**src/rtl/error_eval_acc.sv**
```systemverilog
// ---------------------------------------------------------------------------
// error_eval_acc
//
// Accumulates error metrics comparing an approximate adder against its exact
// reference, one sample pair per accepted handshake. A run is opened by a
// start pulse and closed by a sample tagged in_last. Each sample passes
// through two pipeline stages:
//   stage 1: register |exact - approx| and the mismatch bit
//   stage 2: fold them into the running counters / accumulator / maximum
// so metrics reflect a sample two cycles after its acceptance.
//
// Ports
//   clk          : clock, all state on rising edge
//   rst          : synchronous active-high reset (wins over start)
//   start        : one-cycle pulse, clears metrics and opens a run (IDLE/DONE)
//   in_valid     : exact/approx/in_last carry a sample
//   in_ready     : sample accepted this cycle when in_valid is also high
//   exact        : golden adder result
//   approx       : approximate adder result for the same operands
//   in_last      : final sample of the run
//   sample_count : samples accumulated (saturating)
//   err_count    : samples with exact != approx (saturating)
//   sum_abs_err  : sum of |exact - approx| (saturating)
//   max_abs_err  : largest |exact - approx| seen in the run
//   busy         : run open or pipeline draining
//   done         : metrics final and stable
//   overflow     : sticky, some counter/accumulator hit all-ones
// ---------------------------------------------------------------------------
module error_eval_acc #(
    parameter int OUT_W = 9,
    parameter int CNT_W = 17,
    parameter int SUM_W = 26
) (
    input  logic             clk,
    input  logic             rst,
    input  logic             start,
    input  logic             in_valid,
    output logic             in_ready,
    input  logic [OUT_W-1:0] exact,
    input  logic [OUT_W-1:0] approx,
    input  logic             in_last,
    output logic [CNT_W-1:0] sample_count,
    output logic [CNT_W-1:0] err_count,
    output logic [SUM_W-1:0] sum_abs_err,
    output logic [OUT_W-1:0] max_abs_err,
    output logic             busy,
    output logic             done,
    output logic             overflow
);

    localparam logic [1:0] ST_IDLE  = 2'd0;
    localparam logic [1:0] ST_RUN   = 2'd1;
    localparam logic [1:0] ST_DRAIN = 2'd2;
    localparam logic [1:0] ST_DONE  = 2'd3;

    // FSM
    logic [1:0] state_q, state_d;

    // Stage 1 registers
    logic             s1_valid_q, s1_valid_d;
    logic [OUT_W-1:0] s1_diff_q,  s1_diff_d;
    logic             s1_mis_q,   s1_mis_d;
    logic             s1_last_q,  s1_last_d;

    // Stage 2 metrics
    logic [CNT_W-1:0] sample_count_q, sample_count_d;
    logic [CNT_W-1:0] err_count_q,    err_count_d;
    logic [SUM_W-1:0] sum_abs_err_q,  sum_abs_err_d;
    logic [OUT_W-1:0] max_abs_err_q,  max_abs_err_d;
    logic             overflow_q,     overflow_d;

    // Combinational helpers
    logic             accept;
    logic             start_ok;
    logic [OUT_W:0]   diff_wide;
    logic [OUT_W-1:0] abs_diff;
    logic [CNT_W:0]   sc_inc;
    logic [CNT_W:0]   ec_inc;
    logic [SUM_W:0]   sum_inc;

    // -----------------------------------------------------------------------
    // Handshake and start qualification
    // -----------------------------------------------------------------------
    always_comb begin
        accept   = in_valid && (state_q == ST_RUN);
        start_ok = start && ((state_q == ST_IDLE) || (state_q == ST_DONE));
    end

    // -----------------------------------------------------------------------
    // Absolute difference: the sign of the OUT_W+1 bit difference selects
    // between the direct low bits and the reversed subtraction, so the
    // magnitude always fits in OUT_W bits.
    // -----------------------------------------------------------------------
    always_comb begin
        diff_wide = {1'b0, exact} - {1'b0, approx};
        if (diff_wide[OUT_W]) begin
            abs_diff = approx - exact;
        end else begin
            abs_diff = diff_wide[OUT_W-1:0];
        end
    end

    // -----------------------------------------------------------------------
    // Stage 1: capture the accepted sample
    // -----------------------------------------------------------------------
    always_comb begin
        s1_valid_d = accept;
        s1_last_d  = accept && in_last;
        s1_diff_d  = s1_diff_q;
        s1_mis_d   = s1_mis_q;
        if (accept) begin
            s1_diff_d = abs_diff;
            s1_mis_d  = (exact != approx);
        end
    end

    // -----------------------------------------------------------------------
    // Stage 2: saturating accumulation. One extra bit on each sum exposes
    // the carry that would otherwise wrap.
    // -----------------------------------------------------------------------
    always_comb begin
        sc_inc  = (CNT_W+1)'(sample_count_q) + (CNT_W+1)'(1);
        ec_inc  = (CNT_W+1)'(err_count_q) + (CNT_W+1)'(s1_mis_q);
        sum_inc = (SUM_W+1)'(sum_abs_err_q) + (SUM_W+1)'(s1_diff_q);
    end

    always_comb begin
        sample_count_d = sample_count_q;
        err_count_d    = err_count_q;
        sum_abs_err_d  = sum_abs_err_q;
        max_abs_err_d  = max_abs_err_q;
        overflow_d     = overflow_q;

        if (start_ok) begin
            // Pipeline is empty in IDLE/DONE, so clearing cannot lose a sample
            sample_count_d = '0;
            err_count_d    = '0;
            sum_abs_err_d  = '0;
            max_abs_err_d  = '0;
            overflow_d     = 1'b0;
        end else if (s1_valid_q) begin
            if (sc_inc[CNT_W]) begin
                sample_count_d = '1;
                overflow_d     = 1'b1;
            end else begin
                sample_count_d = sc_inc[CNT_W-1:0];
            end

            if (ec_inc[CNT_W]) begin
                err_count_d = '1;
                overflow_d  = 1'b1;
            end else begin
                err_count_d = ec_inc[CNT_W-1:0];
            end

            if (sum_inc[SUM_W]) begin
                sum_abs_err_d = '1;
                overflow_d    = 1'b1;
            end else begin
                sum_abs_err_d = sum_inc[SUM_W-1:0];
            end

            if (s1_diff_q > max_abs_err_q) begin
                max_abs_err_d = s1_diff_q;
            end
        end
    end

    // -----------------------------------------------------------------------
    // FSM: DRAIN waits for the last sample to leave stage 2, which happens
    // on the edge after its acceptance, so done rises two cycles later.
    // -----------------------------------------------------------------------
    always_comb begin
        state_d = state_q;
        case (state_q)
            ST_IDLE: begin
                if (start) begin
                    state_d = ST_RUN;
                end
            end
            ST_RUN: begin
                if (accept && in_last) begin
                    state_d = ST_DRAIN;
                end
            end
            ST_DRAIN: begin
                if (s1_valid_q && s1_last_q) begin
                    state_d = ST_DONE;
                end
            end
            ST_DONE: begin
                if (start) begin
                    state_d = ST_RUN;
                end
            end
            default: begin
                state_d = ST_IDLE;
            end
        endcase
    end

    // -----------------------------------------------------------------------
    // Registers
    // -----------------------------------------------------------------------
    always_ff @(posedge clk) begin
        if (rst) begin
            state_q        <= ST_IDLE;
            s1_valid_q     <= 1'b0;
            s1_diff_q      <= '0;
            s1_mis_q       <= 1'b0;
            s1_last_q      <= 1'b0;
            sample_count_q <= '0;
            err_count_q    <= '0;
            sum_abs_err_q  <= '0;
            max_abs_err_q  <= '0;
            overflow_q     <= 1'b0;
        end else begin
            state_q        <= state_d;
            s1_valid_q     <= s1_valid_d;
            s1_diff_q      <= s1_diff_d;
            s1_mis_q       <= s1_mis_d;
            s1_last_q      <= s1_last_d;
            sample_count_q <= sample_count_d;
            err_count_q    <= err_count_d;
            sum_abs_err_q  <= sum_abs_err_d;
            max_abs_err_q  <= max_abs_err_d;
            overflow_q     <= overflow_d;
        end
    end

    // -----------------------------------------------------------------------
    // Outputs
    // -----------------------------------------------------------------------
    always_comb begin
        in_ready     = (state_q == ST_RUN);
        busy         = (state_q == ST_RUN) || (state_q == ST_DRAIN);
        done         = (state_q == ST_DONE);
        overflow     = overflow_q;
        sample_count = sample_count_q;
        err_count    = err_count_q;
        sum_abs_err  = sum_abs_err_q;
        max_abs_err  = max_abs_err_q;
    end

endmodule
```
**config.mk**
```make
export PLATFORM = asap7
export DESIGN_NAME = error_eval_acc
export DESIGN_NICKNAME = d
export VERILOG_FILES = /design/src/rtl/error_eval_acc.sv
export SDC_FILE = /design/constraint.sdc
export NUM_CORES = 1
export LEC_CHECK = 0
export ABC_CLOCK_PERIOD_IN_PS = 730
export BUFFER_PORTS_ARGS = -buffer_cell BUFx2_ASAP7_75t_R
export CAP_MARGIN = 20
export CORE_MARGIN = 1
export CORE_UTILIZATION = 58
export CORNER = WC
export DETAILED_ROUTE_END_ITERATION = 10
export GPL_ROUTABILITY_DRIVEN = 0
export PLACE_DENSITY = 0.87
export SETUP_SLACK_MARGIN = 30.0
export SLEW_MARGIN = 20
export SYNTH_ARGS = -nofsm -noshare
export SYNTH_HDL_FRONTEND = slang
export SYNTH_SLANG_ARGS = --single-unit
export TNS_END_PERCENT = 5
```
**constraint.sdc**
```tcl
# times in ps, capacitances in fF
create_clock -name clk -period 730 [get_ports clk]
set_input_delay 146 -clock clk [delete_from_list [all_inputs] [get_ports clk]]
set_output_delay 146 -clock clk [all_outputs]
set_load 5 [all_outputs]
```
; ---- Yosys cells after proc, flatten, opt, wreduce, memory -nomap -nowiden
; Cells that the tools add are included.
; W data, S select, Z words.
[word_totals]
ff_bits = 84
wordCells = 47
in_bits = 23
out_inout_bits = 73
[classes]
magnitude_cmp = 1
reduce_logical = 13
n_mux = 11
n_eq_ne = 7
n_addsub = 5
[op_table]
columns = operator, count
row1 = $mux W17, 2
row2 = $add A26 B9 Y27, 1
row3 = $mux W26, 1
row4 = $add A17 B1 Y18, 1
row5 = $add A17 B1 Y18 const B, 1
row6 = $sub A9 B9 Y10, 1
row7 = $gt A9 B9 Y1, 1
row8 = $mux W9, 1
row9 = $ne A9 B9 Y1, 1
row10 = $sub A9 B9 Y9, 1
row11 = $mux W2, 3
row12 = $pmux W2 S3, 1
row13 = $eq A2 B2 Y1 const B, 2
row14 = $logic_and A1 B1 Y1, 4
row15 = $ne A2 B1 Y1 const B, 2
row16 = $reduce_and A2 Y1, 2
row17 = $reduce_or A2 Y1, 2
row18 = $mux W1, 3
row19 = $reduce_and A3 Y1, 1
row20 = $reduce_bool A3 Y1, 1
row21 = $eq A2 B1 Y1 const B, 1
row22 = $logic_not A2 Y1, 1
row23 = $logic_or A1 B1 Y1, 2
row24 = $ne A2 B2 Y1 const B, 1

; ---- Depth between registers and ports, before layout
; Gate-level depths: netlist of run 1.
[logic_depth]
word_depth = 5
depth_mapped = 12
depth_no_buf = 9

; ---- Worst setup path after synthesis of run 1
; No wires, ideal clock.
[synth_timing]
path_kind = input port to flip-flop
from = input approx[0]
to = register s1_diff_q[6]
path_slack_ps = 139.9
arrival_ps = 581.6
n_path_buf = 1
path_stages = 9
path_cell_list = INVx1 > OA21x2 > OA222x2 > AOI211x1 > OAI21x1 > NOR2x1 > OR4x1 > OA211x2 > BUFx2
[synth_via]
elab_chain_cells = 2
[synth_lines]
columns = element, line_no
row1 = "start, declared", 40  ; input logic [OUT_W-1:0] approx,
row2 = $sub A9 B9 Y10 or $sub A9 B9 Y9 (tied branches), "95, 97"
row3 = $mux W9 *, 96  ; if (diff_wide[OUT_W]) begin
row4 = "end signal, assigned", 220  ; s1_diff_q <= s1_diff_d;
row5 = "end, declared", 61  ; logic [OUT_W-1:0] s1_diff_q, s1_diff_d;
; Every way passes the cells marked *; elsewhere a longest branch is shown, timed or not.
; A chain may end at the register's enable or synchronous reset.

; ---- Final worst setup path of run 1
[layout_timing]
from = register s1_diff_q[0]
to = register sum_abs_err_q[12] (netlist: sum_abs_err[12])
[layout_via]
elab_chain_cells = 2
[layout_lines]
columns = element, line_no
row1 = $add A26 B9 Y27, 124  ; sum_inc = (SUM_W+1)'(sum_abs_err_q) + (SUM_W+1)'(s1_diff_q);
row2 = $mux W26, 156  ; if (sum_inc[SUM_W]) begin
row3 = "end signal, assigned", 225  ; sum_abs_err_q <= sum_abs_err_d;
row4 = "end, declared", 68  ; logic [SUM_W-1:0] sum_abs_err_q, sum_abs_err_d;
; No other way between the ends.

==> results of run 1 <==
[layout make-up]
class	instances	area share, %
multi-input cells	433	54.0
well taps	86	2.83
clock buffers	13	2.02
flip-flops and latches	84	27.6
clock inverters	3	0.312
inverters	105	5.18
repair buffers	98	8.07
[stage by stage]
stage	power, mW	instance area, µm²	utilization [%]	setup slack, ps
after floorplan	0.152	80.8	-	140
after global placement	0.156	86.7	63.4	123
after detailed placement	0.157	86.7	63.4	105
after CTS	0.229	88.7	64.9	138
after global routing	0.234	88.7	64.9	120
final	0.229	88.7	64.9	136
[critical path, cell delays in order, from the launching register on]
cell and delay, ps:
DFFHQNx1 122, OR2x2 53, FAx1 58, MAJx2 56
MAJx2 44, AO31x2 45, AND3x1 103, OR4x1 51
AND3x1 36
[layout by cell type (no fill, tap or decap), drive strengths merged, types with 4 or more instances in the layout]
cell / instances
AND2: 33
AND3: 22
AO21: 37
AO221: 6
AOI21: 16
AOI211: 4
BUF: 111
DFFHQN: 84
INV: 108
MAJ: 18
NAND2: 34
NOR2: 20
OA21: 37
OA211: 28
OAI21: 18
OR2: 15
OR3: 41
OR4: 19
OR5: 6
XNOR2: 40
XOR2: 9
[sequential cells by signal, summed over array words and instances, names as in the netlist, 2 cells and up]
signal and flops:
err_count 17, max_abs_err 9, s1_diff_q 9, sample_count 17, state_q 2, sum_abs_err 26
[final timing paths]
kind	end	slack, ps	cells past startpoint
worst max register to register	sum_abs_err[12]$_SDFFE_PP0P_	136	8
worst min register to register	sample_count[16]$_SDFFE_PP0P_	84	1
worst min-delay path	s1_last_q$_SDFF_PP0_	74	2
worst max-delay path	sum_abs_err[12]$_SDFFE_PP0P_	136	8
[metal layers]
layer / GRT usage (%) / up-vias / part of all wire [%]
M6: 0 / 0 / 0
M2: 20.3 / 3212 / 37
M3: 20.3 / 302 / 50
M4: 4.23 / 51 / 10
M5: 2.33 / 0 / 2.4
M1: - / 2374 / -
M7: 0 / - / 0
[power by group through the flow]
stage	clock, mW	sequential [mW]	combinational [mW]
detailed placement	0	0.117	0.0396
global placement	0	0.117	0.0389
CTS	0.0768	0.113	0.0396
floorplan	0	0.115	0.0366
finish	0.0766	0.113	0.0396
global route	0.0800	0.113	0.0415
[logic make-up (layout without fill, tap and decap cells)]
| family | count (synthesis) | count (layout) | synth area share [%] |
|---|---|---|---|
| AND/OR/NAND/NOR | 199 | 199 | 22.8 |
| flip-flops | 84 | 84 | 30.3 |
| buffers and inverters | 155 | 219 | 10.3 |
| XOR/XNOR | 49 | 49 | 9.73 |
| adder cells (fa/ha/maj) | 19 | 19 | 3.18 |
| AO/OA/AOI/OAI | 166 | 166 | 23.6 |
==> flow_metrics.env, run 1 <==
export IMPL_grt_remaining_overflow=0
export IMPL_crit_path_max_fanout=15
export IMPL_finalHoldViolCount=0
export IMPL_root_buffer="BUFx4"
export IMPL_synth_seq_cells=84
export IMPL_design_final_nets=755
export IMPL_hold_start="in_last"
export IMPL_power_switching_uw=61.5
export IMPL_wl_m2_um=561
export IMPL_cts_tree="built"
export IMPL_core_region_area_um2=137
export IMPL_total_number_of_vias=5939
export IMPL_first_global_vias=5585
export IMPL_die_y_um=13.8
export IMPL_timing_max_slew_rel_slack_pct=34.1
export IMPL_pwr_share_clk_pct=33.5
export IMPL_p_leak_nw=1220
export IMPL_power_density_nw_per_um2=2580
export IMPL_syn_to_final_growth_pct=9.87
export IMPL_peakVddDrop_v=0.00130
export IMPL_asyncSetResetFlopFracSynth_pct=0
export IMPL_timing_worst_setup_path_type="register to register"
export IMPL_synth_most_common_cell="INVx1"
export IMPL_grt_pass1_wl_um=2500
export IMPL_hold_path_class="input port to register"
export IMPL_sw_frac_of_total_pct=26.9
export IMPL_timing_critical_path_from="s1_diff_q[0]$_SDFFE_PP0P_"
export IMPL_dp_cells=806
export IMPL_layout_fillers=707
export IMPL_max_cap_violations=0
export IMPL_finalCriticalPeriod_ps=594
export IMPL_cts_hold_buffers=0
export IMPL_critPathCaptureType="register"
export IMPL_cts_clk_slew_worst_paths_ps=38
export IMPL_dp_hpwl_um=1170
export IMPL_htreeDepth=3
export IMPL_synthTopCellsByCount="INVx1, DFFHQNx1, BUFx2"
export IMPL_ys_dominant_reg_cell="DFFHQNx1"
export IMPL_worst_setup_path_start_kind="register"
export IMPL_r2r_start="s1_diff_q[0]$_SDFFE_PP0P_"
export IMPL_max_clock_freq_mhz=1680
export IMPL_drt_antenna_violating_nets=0
export IMPL_cts_setup_buffers=0
export IMPL_final_routed_drc_violation_total=0
export IMPL_p_comb_share_pct=17.3
export IMPL_antenna_cells=0
export IMPL_seq_power_share_pct=49.2
export IMPL_worst_endpoint_arrival_ps=667
export IMPL_grt_start_max_net_pins=41
export IMPL_synth_top_area_share_pct=30.3
export IMPL_avgSynthCellArea_um2=0.120
export IMPL_syn_area_um2=80.8
export IMPL_multi_input_area_um2=47.9
export IMPL_rsz0062_at_grt="no"
export IMPL_syn_instance_count=672
export IMPL_initialDrtViolationCount=101
export IMPL_portion_of_the_clock_cycle_consumed_by_the_worst_path_in_the_final_layout_pct=81.3
export IMPL_wirelength_um=1510
export IMPL_tritoncts_num_sinks=84
export IMPL_total_m4_wirelength_after_detailed_routing_um=152
export IMPL_yosys_area_top_type="DFFHQNx1"
export IMPL_gr_usage_all_layers_pct=9.70
export IMPL_post_cts_resized_instances=0
export IMPL_tns_ps=0
export IMPL_cts_root_to_sink_buffers=2
export IMPL_top_area_cells_in_the_synthesized_netlist="DFFHQNx1, XNOR2x2, INVx1, OA21x2, OR3x1"
export IMPL_worst_skew_pair_late_latency_ps=96
export IMPL_cts_made_buffers=9
export IMPL_ys_warn_count=1
export IMPL_final_layout_size_suffix_gt1_share_pct=41.7
export IMPL_status="completed"
export IMPL_final_setup_skew_ps=7.01
export IMPL_synth_yosys_seq_area_share_pct=30.3
export IMPL_setup_viol=0
export IMPL_drtPass1Iterations=4
export IMPL_regArea_um2=24.5
export IMPL_floorplan_io_pins=96
export IMPL_rows=43
export IMPL_total_die_area_um2=190
export IMPL_routed_wire_length_per_instance_um=1.84
export IMPL_floorplan_initialDensity_pct=59.1
export IMPL_dieWidth_um=13.8
export IMPL_cell_internal_power_uw=166
export IMPL_timing_final_max_slew_violations=0
export IMPL_worst_pin_slew_ps=211
export IMPL_port_buffer_count=95
export IMPL_synth_distinct_cells=42
export IMPL_worst_hold_slack_ps=74.4
export IMPL_m3_length_um=761
export IMPL_cp_required_ps=804
export IMPL_via_per_inst=7.23
export IMPL_synthesis_nets=696
export IMPL_finalNonFillerCells=822
(Power assumes the default switching activity.)
==> inputs of run 2 (changes only) <==
- ABC_CLOCK_PERIOD_IN_PS: 730 -> 520
- CORE_UTILIZATION: 58 -> 53
- PLACE_DENSITY: 0.87 -> 0.84
- clock period: 730 -> 520 ps (I/O delays scaled with it)
==> run 2 against run 1 <==
The flow now finishes with violations (setup timing). Register-to-register slack lost 140 ps. Sequential share of layout area shrank 2.0 points. Sequential power grew 38%. First-iteration DRC count grew 16%. Clock skew grew 0.064 ps. Largest cell class unchanged.
==> flow_metrics.env, run 2 (synthesis gave the netlist of run 1 again) <==
export IMPL_status="finished, violations left"
export IMPL_failed_checks="setup timing"
export IMPL_timing_max_slew_rel_slack_pct=47.9
export IMPL_hold_start="in_last"
export IMPL_drt_antenna_violating_nets=0
export IMPL_rows=45
export IMPL_path_depth_of_the_worst_reg2reg_path=9
export IMPL_layout_fillers=755
export IMPL_master_of_the_slowest_instance_on_the_critical_path="DFFHQNx1"
export IMPL_power_density_nw_per_um2=3240
export IMPL_gr_usage_all_layers_pct=9.65
export IMPL_syn_to_final_growth_pct=18.6
export IMPL_grt_start_max_net_pins=35
export IMPL_final_layout_size_suffix_gt1_share_pct=48.7
export IMPL_htreeDepth=3
export IMPL_dieWidth_um=14.3
export IMPL_timing_reg2reg_setup_slack_ps=-4
export IMPL_worst_setup_path_start_kind="register"
export IMPL_worst_skew_pair_late_latency_ps=95
export IMPL_finalHoldViolCount=0
export IMPL_finalCriticalPeriod_ps=524
export IMPL_cts_tree="built"
export IMPL_worst_endpoint_arrival_ps=600
export IMPL_cp_required_ps=596
export IMPL_worst_hold_slack_ps=32.9
export IMPL_r2r_start="sum_abs_err[6]$_SDFFE_PP0P_"
export IMPL_floorplan_initialDensity_pct=54.0
export IMPL_mostFrequentLayoutCells="BUFx2, INVx1, DFFHQNx1, XNOR2x2, OR3x1"
export IMPL_total_die_area_um2=206
export IMPL_detailedPlace_worstSlack_ps=-8.57
export IMPL_grt_pass1_wl_um=2680
export IMPL_via_per_inst=6.85
export IMPL_multi_input_area_um2=48.3
export IMPL_final_common_cell="BUFx2"
export IMPL_critPathCaptureType="register"
export IMPL_postLayoutCellArea_um2=95.8
export IMPL_final_setup_skew_ps=7.07
export IMPL_place_area_um2=93.4
export IMPL_finalNonFillerCells=913
export IMPL_p_leak_nw=1360
export IMPL_max_cap_violations=0
export IMPL_crit_path_max_fanout=5
export IMPL_design_final_nets=842
export IMPL_grt_remaining_overflow=0
export IMPL_largest_register_ffs=26
export IMPL_dp_cells=893
export IMPL_final_routed_drc_violation_total=0
export IMPL_root_buffer="BUFx4"
export IMPL_cts_hold_buffers=0
export IMPL_antenna_cells=0
export IMPL_cts_clk_slew_worst_paths_ps=41
export IMPL_hold_path_class="input port to register"
export IMPL_routed_wire_length_per_instance_um=1.78
export IMPL_path_cells="XOR2x2 > NAND2x1 > OR5x1 > OA22x2 > BUFx3 > OR3x1 > OR3x1 > XNOR2x2 > OA21x2"
export IMPL_critical_path_top_cell_by_count="OR3x1"
export IMPL_total_number_of_vias=6252
export IMPL_floorplan_io_pins=96
export IMPL_core_region_area_um2=150
export IMPL_portion_of_the_clock_cycle_consumed_by_the_worst_path_in_the_final_layout_pct=101
export IMPL_regArea_um2=24.5
export IMPL_rsz0062_at_grt="yes"
export IMPL_fin_ws_ps=-3.54
export IMPL_dp_hpwl_um=1330
export IMPL_timing_worst_setup_path_type="register to register"
export IMPL_peakVddDrop_v=0.00127
export IMPL_holdPathEnd="s1_last_q$_SDFF_PP0_"
export IMPL_max_clock_freq_mhz=1910
export IMPL_tritoncts_num_sinks=84
export IMPL_worst_pin_slew_ps=167
export IMPL_cts_made_buffers=9
export IMPL_critical_path_buf_inv_count=1
export IMPL_port_buffer_count=95
export IMPL_hold_path_depth=2
export IMPL_initialDrtViolationCount=117
export IMPL_timing_final_max_slew_violations=0
export IMPL_timing_rr_end="sum_abs_err[15]$_SDFFE_PP0P_"
export IMPL_power_total_uw=310
export IMPL_cpLargestDelayFamily="simple AND/OR/NAND/NOR gates"
export IMPL_wirelength_um=1630
export IMPL_drtPass1Iterations=4
export IMPL_setup_viol=4
export IMPL_cpPeakStageDelay_ps=105
export IMPL_die_y_um=14.3
export IMPL_first_global_vias=6089
export IMPL_cts_root_to_sink_buffers=2
[run 2: power breakdown]
part	switching, mW	internal, mW
sequential	0.00261	0.153
clock	0.0561	0.0327
combinational	0.0322	0.0324
total	0.0909	0.218
[run 2: timing repair]
action                                  CTS  global route
endpoints found under the setup margin   39            46
resized for setup                        10             3
endpoints found under the hold margin     0             0
setup buffers                             1             3
pin swaps                                55            38
[run 2: stage by stage]
step	TNS [ps]	utilization, %
finish	-8.90	64.0
global route	-84.6	64.0
CTS	-4.00	63.8
detailed placement	-26.9	62.4
global placement	-2.69	62.4
floorplan	-374	-
[run 2: area by class of cell]
class	count	area share, %
clock inverters	6	0.807
flip-flops and latches	84	25.6
clock buffers	10	1.08
inverters	105	4.82
multi-input cells	433	50.4
well taps	90	2.74
repair buffers	185	14.6
[run 2: worst max-delay path by stage]
stage / from / end / slack (ps) / cells past startpoint
after CTS: s1_diff_q[6]$_SDFFE_PP0P_ / sum_abs_err[24]$_SDFFE_PP0P_ / -3 / 9
after global placement: approx[2] / s1_diff_q[7]$_SDFFE_PP0P_ / -2 / 10
final: sum_abs_err[6]$_SDFFE_PP0P_ / sum_abs_err[15]$_SDFFE_PP0P_ / -4 / 9
after floorplan: sample_count[3]$_SDFFE_PP0P_ / sample_count[14]$_SDFFE_PP0P_ / -43 / 9
after detailed placement: sum_abs_err[6]$_SDFFE_PP0P_ / sum_abs_err[21]$_SDFFE_PP0P_ / -9 / 8
after global routing: s1_diff_q[7]$_SDFFE_PP0P_ / sum_abs_err[24]$_SDFFE_PP0P_ / -13 / 9
[run 2: worst register-to-register path: cells and delay by family, from the launching register on]
kind | cells | stage delay [ps]
flops | 1 | 105
simple gates | 4 | 182
xor+xnor | 2 | 114
buf+inv | 1 | 30
compound gates | 2 | 74
[run 2: metal layers]
layer / wire length, µm / track usage (%) / up-vias
M4: 130 / 2.40 / 60
M3: 851 / 21.3 / 325
M6: 0 / 0 / 0
M1: - / - / 2548
M5: 42 / 2.38 / 0
M7: 0 / 0 / -
M2: 603 / 20.3 / 3319
==> inputs of run 3 (changes only) <==
- CORE_ASPECT_RATIO: default -> 1.5
- CORE_UTILIZATION: 53 -> 54
- CTS_BUF_LIST: default -> BUFx8_ASAP7_75t_R
- CTS_CLUSTER_SIZE: default -> 24
- PLACE_DENSITY: 0.84 -> 0.86
==> run 3 against run 2 <==
Critical path depth decreased by 1. The flow still finishes with violations (setup timing). Sequential cell count unchanged. First-iteration DRC count increased by 1.7%. Sequential share of layout area decreased by 0.13 points. Critical path type unchanged. Fmax decreased by 1.6%. Sequential power about the same. Power increased by 8.2%. Core utilization increased by 1.2 points. Via count about the same. Largest power group unchanged.
==> flow_metrics.env, run 3 (synthesis gave the netlist of run 1 again) <==
export IMPL_cts_hold_buffers=0
export IMPL_power_density_nw_per_um2=3490
export IMPL_worst_endpoint_arrival_ps=589
export IMPL_syn_to_final_growth_pct=19.2
export IMPL_cts_root_to_sink_buffers=2
export IMPL_dieWidth_um=12.0
export IMPL_tritoncts_num_sinks=84
export IMPL_crit_path_end="sum_abs_err[21]$_SDFFE_PP0P_"
export IMPL_failed_checks="setup timing"
export IMPL_portion_of_the_clock_cycle_consumed_by_the_worst_path_in_the_final_layout_pct=102
export IMPL_timing_critical_path_from="s1_diff_q[5]$_SDFFE_PP0P_"
export IMPL_cts_made_buffers=9
export IMPL_p_leak_nw=1360
export IMPL_core_region_area_um2=148
export IMPL_timing_final_max_slew_violations=0
export IMPL_worst_pin_slew_ps=211
export IMPL_setup_viol=5
export IMPL_cp_required_ps=577
export IMPL_crit_path_max_fanout=5
export IMPL_total_number_of_vias=6257
export IMPL_fin_ws_ps=-12.0
export IMPL_final_setup_skew_ps=5.33
export IMPL_dp_cells=908
export IMPL_status="finished, violations left"
export IMPL_final_common_cell="BUFx2"
export IMPL_critPathCaptureType="register"
export IMPL_worst_setup_path_start_kind="register"
export IMPL_wirelength_um=1650
export IMPL_mostFrequentLayoutCells="BUFx2, INVx1, DFFHQNx1, XNOR2x2, OR3x1"
export IMPL_detailedPlace_worstSlack_ps=-20.2
export IMPL_design_final_nets=835
export IMPL_grt_pass1_wl_um=2710
export IMPL_final_routed_drc_violation_total=0
export IMPL_rows=55
export IMPL_max_cap_violations=0
export IMPL_timing_rr_end="sum_abs_err[21]$_SDFFE_PP0P_"
export IMPL_timing_max_slew_rel_slack_pct=34.0
export IMPL_max_clock_freq_mhz=1880
export IMPL_r2r_start="s1_diff_q[5]$_SDFFE_PP0P_"
export IMPL_floorplan_initialDensity_pct=54.7
export IMPL_worst_hold_slack_ps=53.1
export IMPL_finalCriticalPeriod_ps=532
export IMPL_rsz0062_at_grt="yes"
export IMPL_grt_remaining_overflow=0
export IMPL_dp_hpwl_um=1350
export IMPL_initialDrtViolationCount=119
export IMPL_drtPass1Iterations=4
export IMPL_first_global_vias=6271
export IMPL_hold_path_class="input port to register"
export IMPL_via_per_inst=6.76
export IMPL_tns_ps=-35.5
export IMPL_htreeDepth=3
export IMPL_peakVddDrop_v=0.00169
export IMPL_gr_usage_all_layers_pct=9.86
export IMPL_grt_start_max_net_pins=66
export IMPL_cts_tree="built"
export IMPL_total_die_area_um2=203
export IMPL_die_y_um=17.0
export IMPL_antenna_cells=0
export IMPL_largest_register_ffs=26
export IMPL_cts_clk_slew_worst_paths_ps=26
export IMPL_timing_worst_setup_path_type="register to register"
export IMPL_drt_antenna_violating_nets=0
export IMPL_final_layout_size_suffix_gt1_share_pct=48.0
export IMPL_routed_wire_length_per_instance_um=1.78
export IMPL_worst_skew_pair_late_latency_ps=77
export IMPL_path_depth_of_the_worst_reg2reg_path=8
export IMPL_floorplan_io_pins=96
export IMPL_root_buffer="BUFx8"
export IMPL_finalHoldViolCount=0
export IMPL_timing_reg2reg_setup_slack_ps=-12
export IMPL_port_buffer_count=95
export IMPL_finalNonFillerCells=926
## run 3: cell types whose count changed in the layout (fill, tap and decap cells not counted), sizes merged
cell / before / now
CKINVDC: 1 / 0
BUF: 195 / 189
## run 3: worst min-delay path by stage
stage                                       start  slack [ps]                            end  cells past startpoint
floorplan            sum_abs_err[25]$_SDFFE_PP0P_          81   sum_abs_err[25]$_SDFFE_PP0P_                      1
CTS                                       in_last          53           s1_last_q$_SDFF_PP0_                      2
finish                                    in_last          53           s1_last_q$_SDFF_PP0_                      2
detailed placement   sum_abs_err[25]$_SDFFE_PP0P_          85   sum_abs_err[25]$_SDFFE_PP0P_                      1
global placement    sample_count[16]$_SDFFE_PP0P_          84  sample_count[16]$_SDFFE_PP0P_                      1
global route                              in_last          51           s1_last_q$_SDFF_PP0_                      2
## run 3: critical path, cell delays in order, from the launching register on
cell and delay (ps):
DFFHQNx1 105, XOR2x2 64, INVx1 14, OR5x1 68, OA22x2 44, OR5x1 76, OR4x1 65, XNOR2x2 46
OA21x2 30
## run 3: layout make-up
| type | count | area, µm² |
|---|---|---|
| Fill cell | 726 | 51.2 |
| Multi-Input combinational cell | 433 | 48.3 |
| Sequential cell | 84 | 24.5 |
| Timing Repair Buffer | 178 | 13.4 |
| Inverter | 105 | 4.61 |
| Tap cell | 110 | 3.21 |
| Clock buffer | 11 | 1.92 |
| Clock inverter | 5 | 0.423 |
## run 3: stage by stage
step | cell area [µm²] | total power, mW | utilization [%]
3_3_place_gp | 93.6 | 0.225 | 63.4
5_1_grt | 96.3 | 0.344 | 65.3
4_1_cts | 96.2 | 0.336 | 65.2
2_1_floorplan | 81.1 | 0.213 | -
6_report | 96.3 | 0.336 | 65.3
3_5_place_dp | 93.6 | 0.226 | 63.4
## run 3: where the power goes
group | internal, mW | switching [mW]
logic | 0.0316 | 0.0317
clock network | 0.0598 | 0.0544
registers | 0.154 | 0.00266
## run 3: routing by layer
layer / track usage [%] / wire [µm]
M2: 17.5 / 528
M4: 2.48 / 125
M6: 0 / 0
M3: 24.1 / 937
M7: 0 / 0
M5: 3.10 / 59
## run 3: timing repair
item,4_1_cts,5_1_grt
gates cloned,0,0
endpoints found under the setup margin,37,41
resized for setup,6,5
setup buffers,2,0
pin swaps,52,42
